The PDK used here is ASAP7 with modified .lib files: the timing, capacitance and power values were changed, while the .lef, .gds and wire RC files are unchanged. All results below are for the modified .lib, and differ from what the original PDK gives.

--- config.mk ---
export PLATFORM = asap7
export DESIGN_NAME = sprite_motion_sequencer_flat
export DESIGN_NICKNAME = d
export VERILOG_FILES = /design/src/rtl/sprite_motion_sequencer_if.sv /design/src/rtl/sprite_motion_sequencer.sv /design/src/flat_wrapper.sv
export SDC_FILE = /design/constraint.sdc
export NUM_CORES = 1
export LEC_CHECK = 0
export ABC_AREA = 1
export ABC_CLOCK_PERIOD_IN_PS = 700
export BC_NLDM_LIB_FILES = /design/modified/asap7sc7p5t_AO_RVT_FF_nldm_211120.lib /design/modified/asap7sc7p5t_INVBUF_RVT_FF_nldm_220122.lib /design/modified/asap7sc7p5t_OA_RVT_FF_nldm_211120.lib /design/modified/asap7sc7p5t_SIMPLE_RVT_FF_nldm_211120.lib /design/modified/asap7sc7p5t_SEQ_RVT_FF_nldm_220123.lib
export BUFFER_PORTS_ARGS = -buffer_cell BUFx2_ASAP7_75t_R
export CAP_MARGIN = 20
export CORE_MARGIN = 0.5
export CORE_UTILIZATION = 40
export CORNER = BC
export CTS_CLUSTER_DIAMETER = 10
export DETAILED_ROUTE_END_ITERATION = 6
export GPL_TIMING_DRIVEN = 0
export PLACE_DENSITY_LB_ADDON = 0.25
export REMOVE_ABC_BUFFERS = 1
export SYNTH_ARGS = -nofsm -noshare
export SYNTH_HDL_FRONTEND = slang
export SYNTH_SLANG_ARGS = --single-unit
--- constraint.sdc ---
# times in ps, capacitances in fF
create_clock -name clk -period 700 [get_ports clk]
set_input_delay 210 -clock clk [delete_from_list [all_inputs] [get_ports clk]]
set_output_delay 210 -clock clk [all_outputs]
set_load 1 [all_outputs]
--- src/rtl/sprite_motion_sequencer_if.sv ---
// Bundle between the sprite motion sequencer and its neighbours:
// the frame tick and size come in, the renderer read port goes out.
interface sprite_motion_sequencer_if;
    logic       frame_tick;
    logic       freeze;
    logic [8:0] size;
    logic [2:0] rd_idx;
    logic [9:0] rd_x;
    logic [9:0] rd_y;
    logic       busy;
    logic       pass_done;
    logic       overrun;

    modport master (
        output frame_tick, freeze, size, rd_idx,
        input  rd_x, rd_y, busy, pass_done, overrun
    );

    modport slave (
        input  frame_tick, freeze, size, rd_idx,
        output rd_x, rd_y, busy, pass_done, overrun
    );
endinterface

--- src/rtl/sprite_motion_sequencer.sv ---
// Once-per-frame motion update for five bouncing squares: one shared
// step unit walks x then y of each sprite, then the results are committed atomically.
module sprite_motion_sequencer #(
    parameter int H_ACTIVE = 640,
    parameter int V_ACTIVE = 480,
    parameter int MAX_SIZE = 240
) (
    input logic                       clk,
    input logic                       rst_n,
    sprite_motion_sequencer_if.slave  bus
);

    typedef enum logic [1:0] {IDLE, STEP_X, STEP_Y, COMMIT} state_t;

    state_t     state_q, state_d;
    logic [2:0] idx_q, idx_d;
    logic [9:0] limX_q, limX_d;
    logic [9:0] limY_q, limY_d;
    logic       overrun_q, overrun_d;

    logic [9:0] workX_q [0:4];
    logic [9:0] workY_q [0:4];
    logic [4:0] dirX_q;
    logic [4:0] dirY_q;
    logic [9:0] dispX_q [0:4];
    logic [9:0] dispY_q [0:4];
    logic [9:0] rdX_q, rdY_q;

    logic [9:0]  sizeSat;
    logic        onX;
    logic        curDir;
    logic [9:0]  curPos;
    logic [9:0]  speed;
    logic [9:0]  lim;
    logic [10:0] sum;
    logic [9:0]  stepPos;
    logic        stepDir;

    function automatic logic [9:0] resetX(input logic [2:0] i);
        case (i)
            3'd1:    resetX = 10'd120;
            3'd2:    resetX = 10'd100;
            3'd3:    resetX = 10'd40;
            3'd4:    resetX = 10'd40;
            default: resetX = 10'd0;
        endcase
    endfunction

    function automatic logic [9:0] resetY(input logic [2:0] i);
        case (i)
            3'd0:    resetY = 10'd300;
            3'd1:    resetY = 10'd300;
            3'd2:    resetY = 10'd400;
            3'd3:    resetY = 10'd200;
            3'd4:    resetY = 10'd50;
            default: resetY = 10'd0;
        endcase
    endfunction

    localparam logic [4:0] RESET_DIR_X = 5'b01110;
    localparam logic [4:0] RESET_DIR_Y = 5'b11101;

    always_comb begin
        sizeSat = (bus.size > 9'(MAX_SIZE)) ? 10'(MAX_SIZE) : {1'b0, bus.size};
    end

    // FSM: IDLE waits for an accepted tick, then X/Y alternate per sprite, then COMMIT
    always_comb begin
        state_d   = state_q;
        idx_d     = idx_q;
        limX_d    = limX_q;
        limY_d    = limY_q;
        overrun_d = overrun_q;
        case (state_q)
            IDLE: begin
                if (bus.frame_tick && !bus.freeze) begin
                    state_d = STEP_X;
                    idx_d   = 3'd0;
                    limX_d  = 10'(H_ACTIVE) - sizeSat;
                    limY_d  = 10'(V_ACTIVE) - sizeSat;
                end
            end
            STEP_X: state_d = STEP_Y;
            STEP_Y: begin
                if (idx_q == 3'd4) begin
                    state_d = COMMIT;
                end else begin
                    state_d = STEP_X;
                    idx_d   = idx_q + 3'd1;
                end
            end
            COMMIT:  state_d = IDLE;
            default: state_d = IDLE;
        endcase
        if (state_q != IDLE && bus.frame_tick) begin
            overrun_d = 1'b1;
        end
    end

    always_ff @(posedge clk or negedge rst_n) begin
        if (!rst_n) begin
            state_q   <= IDLE;
            idx_q     <= 3'd0;
            limX_q    <= 10'(H_ACTIVE);
            limY_q    <= 10'(V_ACTIVE);
            overrun_q <= 1'b0;
        end else begin
            state_q   <= state_d;
            idx_q     <= idx_d;
            limX_q    <= limX_d;
            limY_q    <= limY_d;
            overrun_q <= overrun_d;
        end
    end

    // Shared step unit: the current axis selects position, direction, speed and wall
    always_comb begin
        onX    = (state_q == STEP_X);
        curPos = onX ? workX_q[idx_q] : workY_q[idx_q];
        curDir = onX ? dirX_q[idx_q] : dirY_q[idx_q];
        lim    = onX ? limX_q : limY_q;
        case ({onX, curDir})
            2'b11:   speed = 10'd7 + {7'd0, idx_q};
            2'b10:   speed = 10'd3 + {7'd0, idx_q};
            2'b01:   speed = 10'd6 + {7'd0, idx_q};
            default: speed = 10'd10 + {7'd0, idx_q};
        endcase
        sum     = {1'b0, curPos} + {1'b0, speed};
        stepPos = curPos;
        stepDir = curDir;
        if (curDir) begin
            if (sum >= {1'b0, lim}) begin
                stepPos = lim;
                stepDir = 1'b0;
            end else begin
                stepPos = sum[9:0];
            end
        end else begin
            if (curPos <= speed) begin
                stepPos = 10'd0;
                stepDir = 1'b1;
            end else begin
                stepPos = curPos - speed;
            end
        end
    end

    always_ff @(posedge clk or negedge rst_n) begin
        if (!rst_n) begin
            for (int i = 0; i < 5; i++) begin
                workX_q[i] <= resetX(3'(i));
                workY_q[i] <= resetY(3'(i));
                dispX_q[i] <= resetX(3'(i));
                dispY_q[i] <= resetY(3'(i));
            end
            dirX_q <= RESET_DIR_X;
            dirY_q <= RESET_DIR_Y;
        end else begin
            case (state_q)
                STEP_X: begin
                    workX_q[idx_q] <= stepPos;
                    dirX_q[idx_q]  <= stepDir;
                end
                STEP_Y: begin
                    workY_q[idx_q] <= stepPos;
                    dirY_q[idx_q]  <= stepDir;
                end
                COMMIT: begin
                    for (int i = 0; i < 5; i++) begin
                        dispX_q[i] <= workX_q[i];
                        dispY_q[i] <= workY_q[i];
                    end
                end
                default: ;
            endcase
        end
    end

    // During COMMIT the display bank is still old, so read the work bank to show new values from t+12
    always_ff @(posedge clk or negedge rst_n) begin
        if (!rst_n) begin
            rdX_q <= 10'd0;
            rdY_q <= 10'd0;
        end else if (bus.rd_idx > 3'd4) begin
            rdX_q <= 10'd0;
            rdY_q <= 10'd0;
        end else if (state_q == COMMIT) begin
            rdX_q <= workX_q[bus.rd_idx];
            rdY_q <= workY_q[bus.rd_idx];
        end else begin
            rdX_q <= dispX_q[bus.rd_idx];
            rdY_q <= dispY_q[bus.rd_idx];
        end
    end

    assign bus.rd_x      = rdX_q;
    assign bus.rd_y      = rdY_q;
    assign bus.busy      = (state_q != IDLE);
    assign bus.pass_done = (state_q == COMMIT);
    assign bus.overrun   = overrun_q;

endmodule

--- src/flat_wrapper.sv ---
// flat-port wrapper written by rule: the top's interface ports become plain ports
module sprite_motion_sequencer_flat 
#(
    parameter int H_ACTIVE = 640,
    parameter int V_ACTIVE = 480,
    parameter int MAX_SIZE = 240
)
  (clk, rst_n, bus_frame_tick, bus_freeze, bus_size, bus_rd_idx, bus_rd_x, bus_rd_y, bus_busy, bus_pass_done, bus_overrun);
  sprite_motion_sequencer_if bus_i ();
  input logic clk;
  input logic rst_n;
  input wire logic [$bits(bus_i.frame_tick)-1:0] bus_frame_tick;
  input wire logic [$bits(bus_i.freeze)-1:0] bus_freeze;
  input wire logic [$bits(bus_i.size)-1:0] bus_size;
  input wire logic [$bits(bus_i.rd_idx)-1:0] bus_rd_idx;
  output wire logic [$bits(bus_i.rd_x)-1:0] bus_rd_x;
  output wire logic [$bits(bus_i.rd_y)-1:0] bus_rd_y;
  output wire logic [$bits(bus_i.busy)-1:0] bus_busy;
  output wire logic [$bits(bus_i.pass_done)-1:0] bus_pass_done;
  output wire logic [$bits(bus_i.overrun)-1:0] bus_overrun;
  assign bus_i.frame_tick = bus_frame_tick;
  assign bus_i.freeze = bus_freeze;
  assign bus_i.size = bus_size;
  assign bus_i.rd_idx = bus_rd_idx;
  assign bus_rd_x = bus_i.rd_x;
  assign bus_rd_y = bus_i.rd_y;
  assign bus_busy = bus_i.busy;
  assign bus_pass_done = bus_i.pass_done;
  assign bus_overrun = bus_i.overrun;
  sprite_motion_sequencer #(.H_ACTIVE(H_ACTIVE), .V_ACTIVE(V_ACTIVE), .MAX_SIZE(MAX_SIZE)) u_core (.clk(clk), .rst_n(rst_n), .bus(bus_i));
endmodule
--- asap7_excerpts/config.mk ---
# From asap7/config.mk (excerpt)
# The design's config.mk overrides what is set with ?=.
export DONT_USE_CELLS          = *x1p*_ASAP7* *xp*_ASAP7*
export DONT_USE_CELLS          += SDF* ICG*
export IO_PLACER_H             ?= M4
export IO_PLACER_V             ?= M5
export PLACE_DENSITY ?= 0.60
export MIN_ROUTING_LAYER       ?= M2
export MIN_CLK_ROUTING_LAYER   ?= M4
export MAX_ROUTING_LAYER       ?= M7
--- asap7_excerpts/tech.lef ---
# From asap7/lef/asap7_tech_1x_201209.lef (excerpt)
LAYER M2
  TYPE ROUTING ;
  DIRECTION HORIZONTAL ;
  WIDTH 0.018 ;
  PITCH 0.045 0.036 ;
END M2
LAYER M3
  TYPE ROUTING ;
  DIRECTION VERTICAL ;
  PITCH 0.036 ;
  WIDTH 0.018 ;
END M3
LAYER M4
  TYPE ROUTING ;
  DIRECTION HORIZONTAL ;
  PITCH 0.048 ;
  WIDTH 0.024 ;
END M4
LAYER M5
  TYPE ROUTING ;
  DIRECTION VERTICAL ;
  PITCH 0.048 ;
  WIDTH 0.024 ;
END M5
LAYER M6
  TYPE ROUTING ;
  DIRECTION HORIZONTAL ;
  PITCH 0.064 ;
  WIDTH 0.032 ;
END M6
LAYER M7
  TYPE ROUTING ;
  DIRECTION VERTICAL ;
  PITCH 0.064 ;
  WIDTH 0.032 ;
  TYPE ROUTING ;
  DIRECTION VERTICAL ;
END M7
# From asap7/lef/asap7sc7p5t_28_R_1x_220121a.lef (excerpt)
SITE asap7sc7p5t
  CLASS CORE ;
  SIZE 0.054 BY 0.270 ;
END asap7sc7p5t
--- asap7_excerpts/setRC.tcl ---
# From asap7/setRC.tcl (excerpt)
# Resistance in kohm and capacitance in fF, per um of wire. Final timing uses extracted values instead.
set_layer_rc -layer M2 -resistance 4.62311E-02 -capacitance 1.84542E-01
set_layer_rc -layer M3 -resistance 3.63251E-02 -capacitance 1.53955E-01
set_layer_rc -layer M4 -resistance 2.03083E-02 -capacitance 1.89434E-01
set_layer_rc -layer M5 -resistance 1.93005E-02 -capacitance 1.71593E-01
set_layer_rc -layer M6 -resistance 1.18619E-02 -capacitance 1.76146E-01
set_layer_rc -layer M7 -resistance 1.25311E-02 -capacitance 1.47030E-01
set_wire_rc -signal -resistance 3.23151E-02 -capacitance 1.73323E-01
set_wire_rc -clock -resistance 5.13971E-02 -capacitance 1.44549E-01
--- asap7_excerpts/modified/cells.lib ---
/* modified .lib: these are not the original PDK's values */
/* An excerpt, not the whole library; the values are the modified ones that the flow read. Cells:
   for some kinds of gate, the type with the most instances after synthesis. Some cells of the worst
   setup path after layout are included. Delay tables are given for some arcs of that path, cut to
   the rows and columns near its slews and loads. Further tables are examples, with their first few
   index points only. Units and nominal conditions, the same in each file, are given once. Other
   cells, attributes and tables are omitted. */
/* /design/modified/asap7sc7p5t_AO_RVT_FF_nldm_211120.lib (modified) */
library (asap7sc7p5t_AO_RVT_FF_nldm_211120) {
  delay_model : table_lookup;
  capacitive_load_unit (1,ff);
  leakage_power_unit : "1pW";
  time_unit : "1ps";
  voltage_unit : "1V";
  input_threshold_pct_fall : 50;
  input_threshold_pct_rise : 50;
  nom_voltage : 0.77;
  output_threshold_pct_fall : 50;
  output_threshold_pct_rise : 50;
  slew_lower_threshold_pct_fall : 10;
  slew_lower_threshold_pct_rise : 10;
  slew_upper_threshold_pct_fall : 90;
  slew_upper_threshold_pct_rise : 90;
  lu_table_template (delay_template_7x7_x1) {
    variable_1 : input_net_transition;
    variable_2 : total_output_net_capacitance;
  }
  power_lut_template (power_template_7x7_x1) {
    variable_1 : input_transition_time;
    variable_2 : total_output_net_capacitance;
  }
  cell (AOI21x1_ASAP7_75t_R) {
    area : 0.11664;
    leakage_power () {
      value : 134.116;
    }
    pin (Y) {
      direction : output;
      function : "(!A1 * !B) + (!A2 * !B)";
      timing () {
        related_pin : "A1";
        timing_sense : negative_unate;
        timing_type : combinational;
        cell_rise (delay_template_7x7_x1) {
          index_1 ("5, 10, 20");
          index_2 ("0.36, 0.72");
          values ( \
            "3.28248, 3.8524", \
            "3.79959, 4.43318", \
            "4.50709, 5.23663" \
          );
        }
      }
      internal_power () {
        related_pin : "B";
        when : "(!A1 * !A2)";
        rise_power (power_template_7x7_x1) {
          index_1 ("5, 10");
          index_2 ("0.36, 0.72, 1.44");
          values ( \
            "0.42224, 0.428457, 0.434918", \
            "0.415134, 0.418583, 0.424667" \
          );
        }
      }
    }
    pin (A1) {
      direction : input;
      capacitance : 1.26459;
    }
    pin (A2) {
      direction : input;
      capacitance : 1.11157;
    }
    pin (B) {
      direction : input;
      capacitance : 1.26645;
    }
  }
}
/* /design/modified/asap7sc7p5t_INVBUF_RVT_FF_nldm_220122.lib (modified) */
library (asap7sc7p5t_INVBUF_RVT_FF_nldm_211120) {
  lu_table_template (delay_template_7x7_x1) {
    variable_1 : input_net_transition;
    variable_2 : total_output_net_capacitance;
  }
  cell (BUFx16f_ASAP7_75t_R) {
    area : 0.32076;
    pin (Y) {
      direction : output;
      function : "A";
      timing () {
        related_pin : "A";
        timing_sense : positive_unate;
        timing_type : combinational;
        cell_fall (delay_template_7x7_x1) {
          index_1 ("20, 40, 80");
          index_2 ("46.08, 92.16, 184.32");
          values ( \
            "20.2522, 26.3167, 38.0247", \
            "24.2046, 30.3148, 42.0333", \
            "29.77, 35.9761, 47.7297" \
          );
        }
      }
    }
    pin (A) {
      direction : input;
      capacitance : 2.1819;
    }
  }
  cell (BUFx2_ASAP7_75t_R) {
    area : 0.0729;
    leakage_power () {
      value : 143.515;
    }
    pin (Y) {
      direction : output;
      function : "A";
      timing () {
        related_pin : "A";
        timing_sense : positive_unate;
        timing_type : combinational;
        cell_fall (delay_template_7x7_x1) {
          index_1 ("80, 160");
          index_2 ("1.44, 2.88");
          values ( \
            "21.8552, 23.7302", \
            "28.6418, 30.7163" \
          );
        }
      }
    }
    pin (A) {
      direction : input;
      capacitance : 0.484715;
    }
  }
  cell (INVx1_ASAP7_75t_R) {
    area : 0.04374;
    leakage_power () {
      value : 81.8667;
    }
    pin (Y) {
      direction : output;
      function : "!A";
      timing () {
        related_pin : "A";
        timing_sense : negative_unate;
        timing_type : combinational;
        cell_rise (delay_template_7x7_x1) {
          index_1 ("5, 10, 20");
          index_2 ("0.72, 1.44, 2.88");
          values ( \
            "2.77995, 3.83699, 5.90684", \
            "3.57106, 4.7371, 6.79763", \
            "4.69062, 6.23948, 8.68012" \
          );
        }
      }
    }
    pin (A) {
      direction : input;
      capacitance : 0.69739;
    }
  }
}
/* /design/modified/asap7sc7p5t_OA_RVT_FF_nldm_211120.lib (modified) */
library (asap7sc7p5t_OA_RVT_FF_nldm_211120) {
  lu_table_template (delay_template_7x7_x1) {
    variable_1 : input_net_transition;
    variable_2 : total_output_net_capacitance;
  }
  cell (OA21x2_ASAP7_75t_R) {
    area : 0.10206;
    leakage_power () {
      value : 286.511;
    }
    pin (Y) {
      direction : output;
      function : "(A1 * B) + (A2 * B)";
      timing () {
        related_pin : "A1";
        timing_sense : positive_unate;
        timing_type : combinational;
        cell_rise (delay_template_7x7_x1) {
          index_1 ("5, 10");
          index_2 ("1.44, 2.88, 5.76");
          values ( \
            "10.5727, 12.2833, 15.2135", \
            "11.5606, 13.2716, 16.1995" \
          );
        }
      }
    }
    pin (A1) {
      direction : input;
      capacitance : 0.51942;
    }
    pin (A2) {
      direction : input;
      capacitance : 0.544732;
    }
    pin (B) {
      direction : input;
      capacitance : 0.53451;
    }
  }
}
/* /design/modified/asap7sc7p5t_SIMPLE_RVT_FF_nldm_211120.lib (modified) */
library (asap7sc7p5t_SIMPLE_RVT_FF_nldm_250407) {
  lu_table_template (delay_template_7x7) {
    variable_1 : input_net_transition;
    variable_2 : total_output_net_capacitance;
  }
  power_lut_template (power_template_7x7) {
    variable_1 : input_transition_time;
    variable_2 : total_output_net_capacitance;
  }
  cell (AND2x2_ASAP7_75t_R) {
    area : 0.08748;
    cell_leakage_power : 248.579;
    leakage_power () {
      value : 248.579;
    }
    pin (Y) {
      direction : output;
      function : "(A * B)";
      timing () {
        related_pin : "A";
        timing_sense : positive_unate;
        timing_type : combinational;
        cell_rise (delay_template_7x7) {
          index_1 ("5, 10, 20");
          index_2 ("1.44, 2.88");
          values ( \
            "7.4765, 8.7567", \
            "7.97553, 9.25451", \
            "8.86615, 10.1519" \
          );
        }
      }
    }
    pin (A) {
      direction : input;
      capacitance : 0.610769;
    }
    pin (B) {
      direction : input;
      capacitance : 0.623172;
    }
  }
  cell (FAx1_ASAP7_75t_R) {
    area : 0.20412;
    cell_leakage_power : 221.054;
    leakage_power () {
      value : 221.054;
    }
    pin (CON) {
      direction : output;
      function : "(!A * !B) + (!A * !CI) + (!B * !CI)";
      timing () {
        related_pin : "A";
        timing_sense : negative_unate;
        timing_type : combinational;
        cell_rise (delay_template_7x7) {
          index_1 ("5, 10, 20");
          index_2 ("0.72, 1.44, 2.88");
          values ( \
            "7.02305, 8.913, 12.6514", \
            "7.7002, 9.5965, 13.346", \
            "8.9389, 10.8351, 14.594" \
          );
        }
      }
    }
    pin (SN) {
      direction : output;
      function : "(A * B * !CI) + (A * !B * CI) + (!A * B * CI) + (!A * !B * !CI)";
    }
    pin (A) {
      direction : input;
      capacitance : 2.02285;
    }
    pin (B) {
      direction : input;
      capacitance : 2.21956;
    }
    pin (CI) {
      direction : input;
      capacitance : 1.63478;
    }
  }
  cell (NAND2x1_ASAP7_75t_R) {
    area : 0.08748;
    cell_leakage_power : 95.6599;
    leakage_power () {
      value : 95.6599;
    }
    pin (Y) {
      direction : output;
      function : "(!A) + (!B)";
      timing () {
        related_pin : "A";
        timing_sense : negative_unate;
        timing_type : combinational;
        cell_rise (delay_template_7x7) {
          index_1 ("5, 10");
          index_2 ("0.72, 1.44, 2.88");
          values ( \
            "6.5917, 8.29362, 11.6019", \
            "7.98488, 9.69697, 13.0278" \
          );
        }
      }
    }
    pin (A) {
      direction : input;
      capacitance : 1.02503;
    }
    pin (B) {
      direction : input;
      capacitance : 1.02652;
    }
  }
  cell (NOR2x1_ASAP7_75t_R) {
    area : 0.08748;
    cell_leakage_power : 59.6348;
    leakage_power () {
      value : 59.6348;
    }
    pin (Y) {
      direction : output;
      function : "(!A * !B)";
      internal_power () {
        related_pin : "B";
        rise_power (power_template_7x7) {
          index_1 ("5, 10");
          index_2 ("0.72, 1.44");
          values ( \
            "0.65271, 0.667794", \
            "0.635939, 0.648449" \
          );
        }
      }
    }
    pin (A) {
      direction : input;
      capacitance : 0.969602;
    }
    pin (B) {
      direction : input;
      capacitance : 0.982729;
    }
  }
  cell (NOR2x2_ASAP7_75t_R) {
    area : 0.1458;
    pin (Y) {
      direction : output;
      function : "(!A * !B)";
      timing () {
        related_pin : "A";
        timing_sense : negative_unate;
        timing_type : combinational;
        cell_fall (delay_template_7x7) {
          index_1 ("20, 40, 80");
          index_2 ("23.04, 46.08");
          values ( \
            "22.3486, 38.4854", \
            "26.23, 42.3572", \
            "33.5987, 50.1529" \
          );
        }
      }
    }
    pin (A) {
      direction : input;
      capacitance : 1.8764;
    }
    pin (B) {
      direction : input;
      capacitance : 1.98166;
    }
  }
  cell (OR2x2_ASAP7_75t_R) {
    area : 0.08748;
    cell_leakage_power : 144.179;
    leakage_power () {
      value : 144.179;
    }
    pin (Y) {
      direction : output;
      function : "(A) + (B)";
      timing () {
        related_pin : "A";
        timing_sense : positive_unate;
        timing_type : combinational;
        cell_rise (delay_template_7x7) {
          index_1 ("5, 10");
          index_2 ("1.44, 2.88, 5.76");
          values ( \
            "8.28455, 9.65062, 12.0588", \
            "9.18975, 10.5523, 12.965" \
          );
        }
      }
    }
    pin (A) {
      direction : input;
      capacitance : 0.57986;
    }
    pin (B) {
      direction : input;
      capacitance : 0.577762;
    }
  }
  cell (TIEHIx1_ASAP7_75t_R) {
    area : 0.04374;
    cell_leakage_power : 2.27454;
    leakage_power () {
      value : 2.27454;
    }
    pin (H) {
      direction : output;
      function : "1";
    }
  }
  cell (XOR2x2_ASAP7_75t_R) {
    area : 0.16038;
    cell_leakage_power : 375.374;
    leakage_power () {
      value : 375.374;
    }
    pin (Y) {
      direction : output;
      function : "(A * !B) + (!A * B)";
      timing () {
        related_pin : "A";
        timing_sense : non_unate;
        timing_type : combinational;
        cell_rise (delay_template_7x7) {
          index_1 ("5, 10");
          index_2 ("1.44, 2.88, 5.76");
          values ( \
            "21.8279, 24.2709, 28.4294", \
            "23.2145, 25.6613, 29.8191" \
          );
        }
      }
    }
    pin (A) {
      direction : input;
      capacitance : 0.906202;
    }
    pin (B) {
      direction : input;
      capacitance : 0.984383;
    }
  }
}
/* /design/modified/asap7sc7p5t_SEQ_RVT_FF_nldm_220123.lib (modified) */
library (asap7sc7p5t_SEQ_RVT_FF_nldm_220123) {
  lu_table_template (delay_template_7x7) {
    variable_1 : input_net_transition;
    variable_2 : total_output_net_capacitance;
  }
  power_lut_template (passive_power_template_7x1) {
    variable_1 : input_transition_time;
  }
  cell (DFFASRHQNx1_ASAP7_75t_R) {
    area : 0.37908;
    leakage_power () {
      value : 514.812;
    }
    pin (QN) {
      direction : output;
      function : "IQN";
      timing () {
        related_pin : "CLK";
        timing_sense : non_unate;
        timing_type : rising_edge;
        cell_rise (delay_template_7x7) {
          index_1 ("5, 10");
          index_2 ("5.76, 11.52");
          values ( \
            "46.4662, 60.1305", \
            "47.7328, 61.4278" \
          );
        }
      }
    }
    pin (CLK) {
      direction : input;
      capacitance : 0.382396;
      internal_power () {
        when : "(!D * !RESETN * !SETN * !QN)";
        rise_power (passive_power_template_7x1) {
          index_1 ("5, 10");
          values ( \
            "0.505095, 0.497787" \
          );
        }
      }
    }
    pin (D) {
      direction : input;
      capacitance : 0.473806;
    }
    pin (RESETN) {
      direction : input;
      capacitance : 0.610211;
    }
    pin (SETN) {
      direction : input;
      capacitance : 0.88499;
    }
    ff (IQN,IQNN) {
      clear : "!SETN";
      clocked_on : "CLK";
      next_state : "!D";
      preset : "!RESETN";
    }
  }
}
Results with the modified .lib:
-- After elaboration in Yosys (flattened, before gate mapping)
Cells that the tools add are included.
- output and inout bits: 23
- memories kept: 0
- bits in writable memories: 0
- input bits: 16
- flip-flop bits (word level): 256
- latch bits: 0
- ROM bits: 0
- logic and storage cells: 119
- equal/unequal tests: 9
- reductions and logical operators: 10
- $mul: 0
- order comparisons: 9
- multiplexer cells: 51
- shift operators: 0
- $add $sub $neg: 9
- divide/modulo/power cells: 0
- bitwise operators: 2
- operators with widths (cell ; number):
    $mux 10 ; 22
    $bmux 10 s3 ; 6
    $bwmux 50 ; 2
    $demux 10 s3 ; 1
    $pmux 10 s3 ; 1
    $add 10x10->11 ; 1
    $ge 11x10->1 ; 1
    $bwmux 5 ; 2
    $le 10x10->1 ; 1
    $sub 10x10->10 ; 1
    $sub 10x10->10 const A ; 1
    $sub 9x10->10 const A ; 1
    $gt 9x8->1 const B ; 1
    $mux 9 ; 1
    $add 3x3->4 const A ; 2
    $eq 2x2->1 const B ; 4
    $ge 4x4->1 const B ; 2
    $not 3->4 ; 2
    $pmux 2 s4 ; 1
    $mux 1 ; 7
    $bmux 1 s3 ; 2
    $mux 3 ; 2
    $pmux 3 s2 ; 1
    $add 4x3->5 const A ; 1
    other kinds (18) ; 24

-- Longest topological paths before layout
- depth in word-level cells: 10
- depth in mapped cells: 29

-- Least setup slack after synthesis
No wires, ideal clock.
- path type: register to output
- from: register u_core.state_q[1]
- to: output bus_pass_done
- data required time: 490.0 ps
- cell stages (with the launch flop): 6
- slack: 388.6 ps
- data arrival time: 101.4 ps
- path through: DFFASRHQNx1 -> BUFx4f -> NOR2x1 -> BUFx2 -> BUFx2 -> BUFx2
- longest elaborated chain between the ends: 1
- RTL lines (item ; line ; RTL):
    start, declared ; sprite_motion_sequencer.sv:15 ; state_t state_q, state_d;
    start signal, assigned ; sprite_motion_sequencer.sv:108 ; state_q <= state_d;
    $eq 2x2->1 ; sprite_motion_sequencer.sv:199 ; assign bus.pass_done = (state_q == COMMIT);
    end, declared ; flat_wrapper.sv:19 ; output wire logic [$bits(bus_i.pass_done)-1:0] bus_pass_done;
Every way passes these cells.

-- Worst setup path in the final report
Ends and elaborated chain as after synthesis.

-- Use of the excerpt's cells after synthesis
- cells by type (library cell ; number ; area (sq um)):
    NOR2x1 ; 274 ; 23.970
    DFFASRHQNx1 ; 250 ; 94.770
    INVx1 ; 196 ; 8.573
    AOI21x1 ; 163 ; 19.012
    OA21x2 ; 94 ; 9.594
    AND2x2 ; 73 ; 6.386
    BUFx2 ; 71 ; 5.176
    NAND2x1 ; 14 ; 1.225
    FAx1 ; 5 ; 1.021
    NOR2x2 ; 5 ; 0.729
    XOR2x2 ; 4 ; 0.642
    OR2x2 ; 1 ; 0.087
    TIEHIx1 ; 1 ; 0.044
    types not in the excerpt (22) ; 354 ; 38.039
    total ; 1505 ; 209.267

-- Worst setup path after layout, arc by arc
With extracted wires. A load is pins plus wire; the timer also models wire resistance, so a delay can differ from the table's value at that load.
- path type: register to output
- clock arrival at the launching flip-flop: 44.2 ps
- arcs (library cell ; timing arc ; transitions ; input wire delay (ps) ; input transition (ps) ; fanout ; load capacitance (fF) ; arc delay (ps)):
    DFFASRHQNx1 ; CLK->QN ; rise->rise ; 0.0 ; 7.6 ; 10 ; 10.14 ; 56.7
    NOR2x2 ; A->Y ; rise->fall ; 1.8 ; 60.3 ; 29 ; 29.40 ; 28.2
    BUFx16f ; A->Y ; fall->fall ; 9.6 ; 64.0 ; 59 ; 56.12 ; 21.9
    BUFx2 ; A->Y ; fall->fall ; 37.1 ; 117.5 ; 1 ; 1.08 ; 24.5
- data arrival time: 224.1 ps
- data required time: 490.0 ps
- slack: 265.9 ps

Results with the modified .lib:
==> results.md <==
* Setup crit end: bus_pass_done
* Clock buffer depth at 3
* DRC violation total after the first TritonRoute iteration at approximately 310
* Worst min path class: flip-flop to flip-flop
* GR Util All Layers at under 10%
* Synth Register Bits at 250
* FF-to-FF path depth at 22
* Die X at around 24 um
* CP arrival at 224 ps
* Stages on worst setup path at 3
* Sequential-to-total area share from yosys stat at a little under half
* CP Cell Sequence: NOR2x2 > BUFx16f > BUFx2
* Period utilization at between 60 and 70%
* WP buf/inv at 2
* Antenna Nets Post-Route at 0
* Clk root buf: BUFx8
* Hold Fails Final Rpt at 0
* Peak Freq at between 2 and 2.5 GHz
* Commonest cells post-synth: NOR2x1, DFFASRHQNx1, INVx1, AOI21x1, AO21x1
* Synth top area share at 45.3%
* Synth warn at 1
* Port Buf Inserts at 38
* Nature of the critical path endpoint: primary output
* Initial cell density of the core at 40.5%
* M2 wire length at approximately 1900 um
* Outcome: finished, final reports clean
* Post-CTS Setup Bufs at 0
* Final min period at approximately 430 ps
* Clock insertion delay at the later pin of the skew report at 48 ps
* Slew at the pin closest to its max-slew limit at 154 ps
* Reg2Reg Setup Slack at 294 ps
* Post-Synthesis Cells at roughly 1500
* Primary FF master, synth: DFFASRHQNx1
* Hold path depth at 2
* Num rows at 84
* Max-cap violations at 0
* CTS tree: done
* Dominant cells by area after synthesis: DFFASRHQNx1, NOR2x1, AOI21x1
* Worst EP required at a little under 500 ps
* Total CTS buffers at 16
* Diodes inserted at 0
* M3 WL at between 2000 and 2500 um
* Cell family with most CP delay: flip-flops
* RSZ-0062 raised after global routing: false
* CTS H-tree lvls at 1
* Largest area contributor in the netlist: DFFASRHQNx1
* Die Y at 23.9 um
* Critical path class: flip-flop to primary output
* Hold_buf cts at 0
* Routed vias/inst at 7.26
* Synth unique cells at 35
* Post-DR wirelength/cell at roughly 2.4 um
* Largest net degree at the start of global routing at 70
* Setup Viol. Count Final at 0
* CP peak stage delay at 57 ps
* Grt ovf at 0
* CP Launch Point: u_core.state_q[1]$_DFFE_PN0P_
* Final instance area at ~230 um^2
* Share of layout cells above drive strength 1 at between 10% and 20%
* Worst hold slack at ~28 ps
* Vias in the first global route at 12100
* Syn-to-layout area delta at 8.86%
* Die Area at between 500 and 600 um^2
* Final setup skew at 6.52 ps
* Synth Cell Area at 209 um^2
* Reg2reg end: u_core.workY_q[18]$_DFFE_PN0P_
* CP Launch Type: flip-flop
* RePlAce Congestion at a little under 0.6
* Routed WL at ~4500 um
* DR WL M4 at ~360 um
* CP max-delay cell: DFFASRHQNx1
* Reg clk slew, reported paths at 20 ps
* Fin nets at ~1700
* Max Slew Vio Count at 0
* HPWL after detailed placement at approximately 2800 um
* Asr flop ratio synth at 100%
* Count leader, synth: NOR2x1
* Worst Path Max Fanout at 59
* Placed cell areas at 221 um^2
* PostCTS Resize Cnt at 0
* Synthesized area per cell at between 0.1 and 0.15 um^2
* Sink Count at between 200 and 300
* Rel. slew slack at between 50% and 60%
* Global-route wire length before repair at approximately 7000 um
* Total Neg Setup Slack at 0 ps
* IO Count at 39
* DRC at 0
* Reg-to-reg critical path startpoint: u_core.idx_q[2]$_DFFE_PN0P_
* DR vias at 13800
* Core Area at between 500 and 600 um^2
* TritonRoute pass-1 iters at 4
## logic make-up (layout without fill, tap and decap cells)
family | Yosys count | in the layout | synth area share (%)
compound gates | 516 | 516 | 26.6
simple gates | 419 | 419 | 18.1
buf+inv | 308 | 279 | 8.99
flops | 250 | 250 | 45.3
xor+xnor | 6 | 6 | 0.467
fa+ha+maj | 5 | 5 | 0.488
other cells | 1 | 250 | 0.0209
## through the flow
stage | util [%] | std cells | worst slack (ps)
finish | 44.1 | 1893 | 266
global placement | 42.2 | 1858 | 95.8
global route | 44.1 | 1893 | 257
detailed placement | 42.7 | 1866 | 306
CTS | 44.1 | 1893 | 293
floorplan | - | 1652 | 210
## worst min-delay path by stage
stage,startpoint,endpoint
after CTS,u_core.limY_q[6]$_DFFE_PN1P_,u_core.limY_q[6]$_DFFE_PN1P_
after detailed placement,u_core.limX_q[7]$_DFFE_PN1P_,u_core.limX_q[7]$_DFFE_PN1P_
after floorplan,u_core.limX_q[8]$_DFFE_PN0P_,u_core.limX_q[8]$_DFFE_PN0P_
after global routing,u_core.limX_q[7]$_DFFE_PN1P_,u_core.limX_q[7]$_DFFE_PN1P_
after global placement,u_core.limX_q[8]$_DFFE_PN0P_,u_core.limX_q[8]$_DFFE_PN0P_
final,u_core.workY_q[22]$_DFFE_PN0P_,u_core.dispY_q[22]$_DFFE_PN0P_
## area by class of cell
type / count / area (um^2)
clock buffers: 23 / 6.62
clock inverters: 4 / 0.306
fillers: 2596 / 289
inverters: 206 / 9.21
multi-input cells: 946 / 95.7
flip-flops and latches: 250 / 94.8
well taps: 168 / 4.90
tie cells: 250 / 10.9
repair buffers: 46 / 5.37
## worst reg2reg max path, stage delays in order, from the launching register on
cell and delay [ps]:
DFFASRHQNx1 92, INVx4 25, AND3x1 26, INVx2 16, OA21x2 23, AND3x1 10
NOR2x1 6, AND2x2 10, FAx1 15, FAx1 24, INVx1 9, AOI22x1 6
AOI21x1 7, NAND2x1 5, AO21x1 10, AND2x2 9, AOI21x1 5, OAI21x1 6
AOI21x1 23, INVx2 20, NAND2x1 15, AOI21x1 14, AOI21x1 18
## placed cells by master, fill, tap and decap left out, drive strengths merged
cell type and count:
AOI221 5, AND4 3, AO221 1, OAI22 2
AOI21 163, AO22 3, NOR3 8, TIEHI 250
INV 210, XNOR2 1, OAI21 46, AO32 21
AO21 155, FA 5, NAND2 21, OA211 5
DFFASRHQN 250, AND2 73, NOR2 279, OA21 94
AOI211 6, AOI22 15, OR2 1, XOR2 5
BUF 69, AND3 34
## layer usage
layer | GRT usage (%) | vias up | part of all wire, %
M1 | - | 5022 | -
M2 | 25.2 | 7939 | 42
M3 | 19.2 | 729 | 48
M4 | 1.26 | 61 | 8.0
M5 | 1.60 | 0 | 2.1
M6 | 0 | 0 | 0
M7 | 0 | - | 0
## state kept, by name, indices dropped and copies added, names as in the netlist, 5 cells and up
| name | cells |
|---|---|
| u_core.workX_q | 50 |
| u_core.workY_q | 50 |
| u_core.dispX_q | 50 |
| u_core.dirX_q | 5 |
| u_core.limY_q | 9 |
| u_core.bus.rd_y | 10 |
| u_core.bus.rd_x | 10 |
| u_core.dirY_q | 5 |
| u_core.dispY_q | 50 |
| u_core.limX_q | 5 |
Power is not shown: default switching activity piles up to over one toggle a cycle in this logic, so the estimate is an artifact.
